**src/rtl/pc_gen.sv**
```systemverilog
// Program-counter generator: BOOT/RUN/HALT fetch control with trap > redirect > sequential priority.
// PC/state changes show up one cycle after the input. A pending request holds its PC until fire, trap or redirect.
module pc_gen #(
    parameter int              XLEN         = 32,
    parameter logic [XLEN-1:0] RESET_VECTOR = '0,
    parameter logic [XLEN-1:0] TRAP_VECTOR  = XLEN'(4),
    parameter int              ALIGN_BITS   = 2
) (
    input  logic            clk,
    input  logic            rst,
    input  logic            stall,
    input  logic            redirect_valid,
    input  logic [XLEN-1:0] redirect_target,
    input  logic            trap_valid,
    input  logic [XLEN-1:0] trap_target,
    input  logic            halt_req,
    input  logic            resume,
    input  logic            fetch_ready,
    output logic            fetch_valid,
    output logic [XLEN-1:0] fetch_pc,
    output logic            halted,
    output logic            misalign_err,
    output logic [XLEN-1:0] bad_addr
);

    typedef enum logic [1:0] {
        BOOT = 2'd0,
        RUN  = 2'd1,
        HALT = 2'd2
    } state_e;

    localparam logic [XLEN-1:0] STEP       = XLEN'(1) << ALIGN_BITS;
    localparam logic [XLEN-1:0] ALIGN_MASK = STEP - XLEN'(1);

    state_e          state_q, state_d;
    logic [XLEN-1:0] pc_q, pc_d;
    logic            misalign_q, misalign_d;
    logic [XLEN-1:0] bad_addr_q, bad_addr_d;
    logic            fire;
    logic            target_misaligned;

    assign fire              = (state_q == RUN) && fetch_ready && !stall;
    assign target_misaligned = |(redirect_target & ALIGN_MASK);

    always_comb begin
        state_d = state_q;
        unique case (state_q)
            BOOT:    state_d = RUN;
            RUN:     if (halt_req) state_d = HALT;
            HALT:    if (resume && !halt_req) state_d = RUN;
            default: state_d = BOOT;
        endcase
    end

    // Trap and redirect bypass stall/ready and may replace an unaccepted request.
    always_comb begin
        pc_d       = pc_q;
        misalign_d = 1'b0;
        bad_addr_d = bad_addr_q;
        if (trap_valid) begin
            pc_d = trap_target & ~ALIGN_MASK;
        end else if (redirect_valid && !target_misaligned) begin
            pc_d = redirect_target;
        end else if (redirect_valid) begin
            pc_d       = TRAP_VECTOR;
            misalign_d = 1'b1;
            bad_addr_d = redirect_target;
        end else if (fire) begin
            pc_d = pc_q + STEP;
        end
    end

    always_ff @(posedge clk) begin
        if (rst) begin
            state_q    <= BOOT;
            pc_q       <= RESET_VECTOR;
            misalign_q <= 1'b0;
            bad_addr_q <= '0;
        end else begin
            state_q    <= state_d;
            pc_q       <= pc_d;
            misalign_q <= misalign_d;
            bad_addr_q <= bad_addr_d;
        end
    end

    assign fetch_valid  = (state_q == RUN);
    assign halted       = (state_q == HALT);
    assign fetch_pc     = pc_q;
    assign misalign_err = misalign_q;
    assign bad_addr     = bad_addr_q;

endmodule
```
**config.mk**
```make
export PLATFORM = asap7
export DESIGN_NAME = pc_gen
export DESIGN_NICKNAME = d
export VERILOG_FILES = /design/src/rtl/pc_gen.sv
export SDC_FILE = /design/constraint.sdc
export NUM_CORES = 1
export LEC_CHECK = 0
export BUFFER_PORTS_ARGS = -buffer_cell BUFx2_ASAP7_75t_R
export CAP_MARGIN = 10
export CORE_MARGIN = 2.5
export CORE_UTILIZATION = 55
export CORNER = TC
export DETAILED_ROUTE_END_ITERATION = 10
export HOLD_SLACK_MARGIN = 8.0
export PLACE_DENSITY = 0.95
export SYNTH_ARGS = -nofsm -noshare
export SYNTH_HDL_FRONTEND = slang
export SYNTH_SLANG_ARGS = --single-unit
```
**constraint.sdc**
```tcl
# times in ps, capacitances in fF
create_clock -name clk -period 650 [get_ports clk]
set_clock_uncertainty 10 [all_clocks]
set_input_delay 195 -clock clk [delete_from_list [all_inputs] [get_ports clk]]
set_output_delay 195 -clock clk [all_outputs]
set_load 2 [all_outputs]
```
## After elaboration in Yosys (flattened, before gate mapping)

Cells that the tools add are included.

| storage, ports and cells | value |
|---|---|
| register bits after elaboration | 67 |
| bits in latches | 0 |
| memory bits (writable) | 0 |
| memory bits (read-only) | 0 |
| input port bits | 72 |
| output and inout bits | 67 |
| word-level logic and storage cells | 35 |
| memories kept | 0 |

| operators by class | value |
|---|---|
| add/subtract/negate cells | 1 |
| multipliers | 0 |
| divide/modulo/power cells | 0 |
| $lt $le $gt $ge | 0 |
| equality and inequality tests | 4 |
| shift-type cells | 0 |
| muxes and demuxes | 8 |
| bitwise logic cells | 2 |
| reductions and logical operators | 15 |

Operators by type and width:

| kind | number |
|---|---|
| $mux 32 | 4 |
| $add 32x3->32 const B | 1 |
| $pmux 2 s3 | 1 |
| $logic_and 1x1->1 | 4 |
| $mux 2 | 2 |
| $reduce_bool 4->1 | 1 |
| $reduce_or 2->1 | 2 |
| $logic_not 1->1 | 3 |
| $reduce_and 3->1 | 1 |
| $reduce_bool 3->1 | 1 |
| $reduce_or 3->1 | 1 |
| $eq 2x1->1 const B | 1 |
| $eq 2x2->1 const B | 1 |
| $logic_not 2->1 | 1 |
| $ne 2x1->1 const B | 1 |
| $ne 2x2->1 const B | 1 |
| $not 1->1 | 2 |
| $reduce_and 2->1 | 1 |
| $mux 1 | 1 |

## Longest topological paths before layout

Gate-level depths: netlist (run 1).

| depth | value |
|---|---|
| word-level depth | 7 |
| gate-level depth with buffers | 7 |
| gate-level depth less buffers | 5 |

## Least setup slack after synthesis (run 1)

Ideal clock, no wire load.

| timing | value |
|---|---|
| path kind | input-to-reg |
| start | input redirect_valid |
| end | register pc_q[26], in the netlist fetch_pc[26] |
| setup time | 17.4 ps |
| arrival | 389.6 ps |
| data required time | 622.6 ps |
| slack | 233.0 ps |
| stages | 7 |
| buffers on the path | 4 |
| cells stage by stage | BUFx2 -> NOR2x1 -> BUFx2 -> BUFx2 -> BUFx2 -> AND3x1 -> OA21x2 |

| between the ends | value |
|---|---|
| longest elaborated chain between the ends | 3 |
| elaborated cells between the ends (all ways) | 5 |
| those cells by class | mux: 3; reduce/logical: 2 |

RTL lines:

| what | RTL line | source |
|---|---|---|
| start, declared | 12 | `input logic redirect_valid,` |
| $mux 32 / $logic_and 1x1->1 (equally long branches) | 64, 62 |  |
| $mux 32 | 62 | `end else if (redirect_valid && !target_misaligned) begin` |
| $mux 32 | 60 | `if (trap_valid) begin` |
| end signal, assigned | 81 | `pc_q <= pc_d;` |
| end, declared | 36 | `logic [XLEN-1:0] pc_q, pc_d;` |

Parallel ways exist; a longest one is shown, timed or not.
A chain may end at the register's enable or synchronous reset.

## Worst setup path after layout (run 1)

| timing | value |
|---|---|
| start | input redirect_valid |
| end | register pc_q[5], in the netlist fetch_pc[5] |

The elaborated chain is that of the path after synthesis.

==> run_results.csv, run 1 <==
group,metric,value,unit
layout,nNetsFinal,656,
placement,numPortBuffers,136,
global_route,grt_max_degree,62,
floorplan,rows,36,
status,status,"finished clean",
setup_path,critical_path.top_delay_family,"simple AND/OR/NAND/NOR gates",
floorplan,die-area,230.6,sq um
floorplan,start_util,58.14,%
drt,drt_first_pass_iters,4,
clock_tree,cts_resized,0,
synth,syn-num-nets,542,
pwr,p_leak,0.05645,uW
drt,ant_nets,0,
clock_tree,ctsHoldBuffers,0,
setup_path,reg2reg_slack,311,ps
setup_path,worstSetupPathType,"in2reg",
clock_tree,cts_tree,"built",
timing,whs,50.78,ps
synth,synthCells,470,
synth,synth-seq-cells,67,
clock_tree,clock_latency,64,ps
setup_path,start_kind,"input pin",
drt,drt_iter0_drc,157,
layout,area_growth_syn_to_layout,19.65,%
global_route,grt_pass1_wl,2.530,mm
clock_tree,cts_max_path_buffers,2,
timing,fin_crit,449.7,ps
clock_tree,cts.sinks,67,
drt,wl_m4,312,um
timing,fmax,2224,MHz
timing,final.setup.tns,0,ps
synth,ys_types,27,
floorplan,core,98.15,sq um
synth,syn_area,57.07,sq um
floorplan,die_width,15.19,um
setup_path,crit_slowest_cell,"NAND2x1",
global_route,groute.usage.overall,8.650,%
setup_path,worstPathCellList,"BUFx2, NOR2x1, NAND2x1, OA211x2, AO32x1",
timing,rsz0062_at_grt,"no",
drt,wirelength,1.692,mm
drt,route.m3.wl,739,um
placement,place_congestion,0.5942,
setup_path,reg2reg_depth,5,
timing,fin_crit_sh,69.18,%
setup_path,slowest_delay,104,ps
floorplan,io_pins,139,
setup_path,rr_endpoint,"fetch_pc[28]$_SDFFE_PP0P_",
timing,slew_viol_final,0,
clock_tree,root_buffer,"BUFx2",
pwr,power,287.6,uW
drt,routed.top_layer,"M5",
setup_path,rr_startpoint,"fetch_pc[18]$_SDFFE_PP0P_",
synth,synth_area_per_cell,0.1214,sq um
placement,hpwl,1.336,mm
layout,diodes,0,
setup_path,cp_max_fo,22,
floorplan,die_h,15.19,um
setup_path,required,689,ps
setup_path,cp-end-kind,"flip-flop",
placement,place_inst,645,
layout,stdcell_count,661,
setup_path,timing.critical_path.buf_inv,1,
min_path,hold_path_class,"reg2reg",
timing,finalHoldViolCount,0,
layout,layout-drive-gt1-share,42.28,%
drt,viasPerCell,7.725,
timing,setup_violations,0,
synth,yosys_warnings,1,
synth,yosysSeqAreaShare,34.24,%
timing,slew-limit-headroom,43.08,%
setup_path,crit_start,"redirect_valid",
timing,worst_pin_slew,182.1,ps
drt,drc,0,
min_path,hp-start,"fetch_pc[0]$_SDFFE_PP0P_",
min_path,holdPathEnd,"fetch_pc[0]$_SDFFE_PP0P_",
pwr,power_density,4212,nW/um^2
setup_path,critical_path_arrival,489,ps
run,drv_cap,0,
drt,wl_m2,502,um
drt,num_vias,5106,
pwr,vdd_ir_drop_max,1.597,mV
global_route,grt-ovfl-total,0,
min_path,holdPathStages,2,
drt,avgRoutedWirePerCell,2.560,um
clock_tree,cts_max_level,3,
global_route,grt_pass1_vias,4796,
clock_tree,cts_setup_buffers,0,
layout,filler_cell_count,535,
clock_tree,clkSlewWorstSetupHoldPaths,32,ps
clock_tree,cts_buffers,9,
==> flip-flops by register name, indices dropped and copies added (netlist names) <==
register,cells
bad_addr,32
misalign_err,1
fetch_pc,32
state_q,2
==> layout make-up <==
cell class	instances	area, sq um	share of cell area (%)
inverters	75	3.281	4.805
flip-flops and latches	67	19.54	28.61
well taps	72	2.100	3.075
multi-input cells	290	31.39	45.97
repair buffers	141	10.41	15.25
clock buffers	16	1.560	2.285
==> cells by family after synthesis <==
family | count (synthesis) | share of synthesized area (%)
buffers and inverters | 113 | 10.76
AOI/OAI and AO/OA | 158 | 33.21
DFF | 67 | 34.24
xor gates and xnor gates | 2 | 0.5621
and+or+nand+nor | 130 | 21.23
==> worst max-delay path by stage <==
stage / to / slack [ps] / cells past startpoint
after CTS: fetch_pc[5]$_SDFFE_PP0P_ / 210 / 5
after global routing: fetch_pc[5]$_SDFFE_PP0P_ / 200 / 5
final: fetch_pc[5]$_SDFFE_PP0P_ / 200 / 5
after detailed placement: fetch_pc[5]$_SDFFE_PP0P_ / 140 / 5
after floorplan: fetch_pc[26]$_SDFFE_PP0P_ / 233 / 7
after global placement: fetch_pc[5]$_SDFFE_PP0P_ / 143 / 5
==> Yosys cell counts (all sizes together) <==
library cell | instances | share of area (%)
NOR2 | 7 | 1.1
AND4 | 10 | 1.8
AO32 | 15 | 3.1
OA21 | 24 | 4.3
OAI21 | 10 | 2.0
AO22 | 2 | 0.46
AOI21 | 16 | 3.3
NAND2 | 42 | 6.4
AND2 | 11 | 1.7
OR3 | 16 | 2.5
BUF | 38 | 5.0
OA211 | 44 | 9.0
AO221 | 7 | 1.8
AOI211 | 4 | 1.2
OA22 | 1 | 0.26
AOI221 | 12 | 4.3
AND3 | 6 | 0.92
OR5 | 5 | 1.0
XNOR2 | 2 | 0.56
DFFHQN | 67 | 34
OR2 | 10 | 1.5
INV | 75 | 5.7
AO21 | 23 | 3.5
NOR3 | 2 | 0.56
OR4 | 21 | 3.8
==> layout by cell type, fill, tap and decap left out, drive strengths merged <==
cell type and count:
AND2 11, AND3 6, AND4 10, AO21 23, AO22 2, AO221 7, AO32 15, AOI21 16
AOI211 4, AOI221 12, BUF 157, DFFHQN 67, INV 75, NAND2 42, NOR2 7, NOR3 2
OA21 24, OA211 44, OA22 1, OAI21 10, OR2 10, OR3 16, OR4 21, OR5 5
XNOR2 2
==> worst min-delay path, cell delays in order (launching register included) <==
cell      delay (ps)
DFFHQNx1          56
OR3x1             17
INVx1              7
==> metrics by stage <==
step	worst slack, ps	utilization (%)	instance area, sq um
floorplan	233.0	-	57.07
global placement	143.0	67.97	66.72
detailed placement	139.8	67.97	66.72
CTS	210.0	69.56	68.28
global route	199.6	69.56	68.28
finish	200.3	69.56	68.28
==> layer usage <==
layer,vias up,track usage (%)
M1,1906,-
M2,2665,15.71
M3,441,16.04
M4,94,6.298
M5,0,4.668
M6,0,0
M7,-,0
==> where the power goes <==
group          total, uW  internal [uW]  switching, uW
Clock               82.3           39.0           43.3
Combinational       65.2           32.0           33.1
Sequential           140            131           9.15
Note: power is estimated with default switching activity, not from simulation.
==> inputs of run 2 (changes only) <==
- CORE_UTILIZATION: 55 -> 48
- PLACE_DENSITY: 0.95 -> 0.9
- clock period: 650 -> 413 ps (I/O delays scaled with it)
==> run 2 against run 1 <==
Cell area increased by 1.5%. Core utilization decreased by 8.9 points. Largest cell class unchanged. Die area increased by 9.7%. Final cell count increased by 2.0%.
==> run_results.csv, run 2 (synthesized netlist as in run 1, its figures left out) <==
group,metric,value,unit
clock_tree,cts_buffers,9,
drt,num_vias,5120,
pwr,p_leak,0.05773,uW
timing,slew_viol_final,0,
layout,mostFrequentLayoutCells,"BUFx2, INVx1, DFFHQNx1",
run,drv_cap,0,
setup_path,crit_start,"fetch_pc[18]$_SDFFE_PP0P_",
floorplan,rows,39,
drt,wl_m4,307,um
status,status,"finished clean",
timing,finalHoldViolCount,0,
drt,route.m3.wl,753,um
layout,fin_area,69.28,sq um
setup_path,slowest_delay,78,ps
setup_path,cp_max_fo,7,
setup_path,rr_startpoint,"fetch_pc[18]$_SDFFE_PP0P_",
setup_path,crit_slowest_cell,"DFFHQNx1",
drt,viasPerCell,7.596,
clock_tree,cts_resized,0,
layout,final_core_util,60.62,%
placement,numPortBuffers,136,
floorplan,die_h,15.90,um
global_route,grt_pass1_wl,2.550,mm
setup_path,rr_endpoint,"fetch_pc[28]$_SDFFE_PP0P_",
timing,rsz0062_at_grt,"no",
placement,place_area,67.71,sq um
timing,final.setup.tns,0,ps
floorplan,start_util,49.93,%
clock_tree,cts_max_path_buffers,2,
pwr,vdd_ir_drop_max,2.823,mV
setup_path,worstSetupPathType,"reg2reg",
layout,diodes,0,
setup_path,worstPathCellList,"OR4x1, OR5x1, OR4x1, OA211x2, OA211x2",
clock_tree,clkSlewWorstSetupHoldPaths,23,ps
setup_path,start_kind,"flip-flop",
clock_tree,root_buffer,"BUFx4",
drt,wirelength,1.707,mm
drt,drc,0,
timing,fin_crit,335.8,ps
layout,layout-drive-gt1-share,42.95,%
global_route,groute.usage.overall,7.994,%
timing,fin_ws,77.20,ps
pwr,power_density,6588,nW/um^2
layout,filler_cell_count,565,
layout,final_common_cell,"BUFx2",
layout,nNetsFinal,664,
floorplan,die_width,15.90,um
clock_tree,cts_tree,"built",
timing,slew-limit-headroom,59.34,%
global_route,grt-ovfl-total,0,
timing,fin_crit_sh,81.31,%
placement,dp_slack,26.86,ps
drt,drt_first_pass_iters,4,
drt,drt_iter0_drc,214,
timing,setup_violations,0,
setup_path,critPathCapture,"fetch_pc[28]$_SDFFE_PP0P_",
global_route,grt_max_degree,36,
drt,avgRoutedWirePerCell,2.533,um
setup_path,reg2reg_depth,5,
drt,ant_nets,0,
timing,whs,52.01,ps
floorplan,io_pins,139,
timing,worst_pin_slew,130.1,ps
drt,wl_m2,521,um
timing,fmax,2978,MHz
clock_tree,ctsHoldBuffers,0,
min_path,hold_path_class,"reg2reg",
layout,final-seq-area,19.54,sq um
layout,multiInputGateArea,31.39,sq um
floorplan,core,114.3,sq um
clock_tree,cts_setup_buffers,0,
clock_tree,cts.sinks,67,
setup_path,critical_path_arrival,386,ps
clock_tree,clock_latency,63,ps
setup_path,reg2reg_slack,77,ps
placement,hpwl,1.365,mm
global_route,grt_pass1_vias,4758,
floorplan,die-area,252.9,sq um
clock_tree,cts_max_level,3,
setup_path,required,464,ps
placement,place_congestion,0.5848,
setup_path,cp-end-kind,"flip-flop",
layout,area_growth_syn_to_layout,21.41,%
-- run 2: cell types whose count changed in the layout (fill, tap and decap cells not counted) --
cell / change
BUFx4f: +2
BUFx2: -11
BUFx4: +9
BUFx10: -1
INVx3: +1
BUFx3: +7
-- run 2: cell type report --
type	instances	share of cell area, %
Multi-Input combinational cell	290	45.31
Sequential cell	67	28.20
Timing Repair Buffer	149	16.20
Inverter	75	4.735
Tap cell	78	3.283
Clock buffer	14	2.168
Clock inverter	1	0.1052
-- run 2: metrics by stage --
stage | power (uW) | cells
after floorplan | 297.2 | 470
after global placement | 330.9 | 659
after detailed placement | 332.8 | 659
after CTS | 457.4 | 674
after global routing | 468.6 | 674
final | 456.4 | 674
-- run 2: per-layer routing --
metal	vias to the layer above	GRT usage, %
M7	-	0
M6	0	0
M5	2	3.809
M4	94	5.472
M3	474	14.79
M2	2629	15.38
M1	1921	-
-- run 2: worst min path at each step --
stage	from	slack, ps	cells past startpoint	to
2_1_floorplan	fetch_pc[0]$_SDFFE_PP0P_	49	2	fetch_pc[0]$_SDFFE_PP0P_
3_3_place_gp	fetch_pc[0]$_SDFFE_PP0P_	51	2	fetch_pc[0]$_SDFFE_PP0P_
3_5_place_dp	fetch_pc[0]$_SDFFE_PP0P_	52	2	fetch_pc[0]$_SDFFE_PP0P_
4_1_cts	fetch_pc[0]$_SDFFE_PP0P_	52	2	fetch_pc[0]$_SDFFE_PP0P_
5_1_grt	fetch_pc[0]$_SDFFE_PP0P_	55	2	fetch_pc[0]$_SDFFE_PP0P_
6_report	fetch_pc[0]$_SDFFE_PP0P_	52	2	fetch_pc[0]$_SDFFE_PP0P_
-- run 2: power breakdown --
group / internal [uW] / total, uW / switching (uW)
combinational: 51.5 / 104 / 52.8
clock: 63.7 / 131 / 67.6
sequential: 207 / 221 / 14.2
total: 322 / 456 / 135
-- run 2: worst max-delay path, delay by kind of cell (launching register included) --
kind,cells,cell delay [ps]
AO/OA/AOI/OAI,2,75
flip-flops,1,78
AND/OR/NAND/NOR,3,169
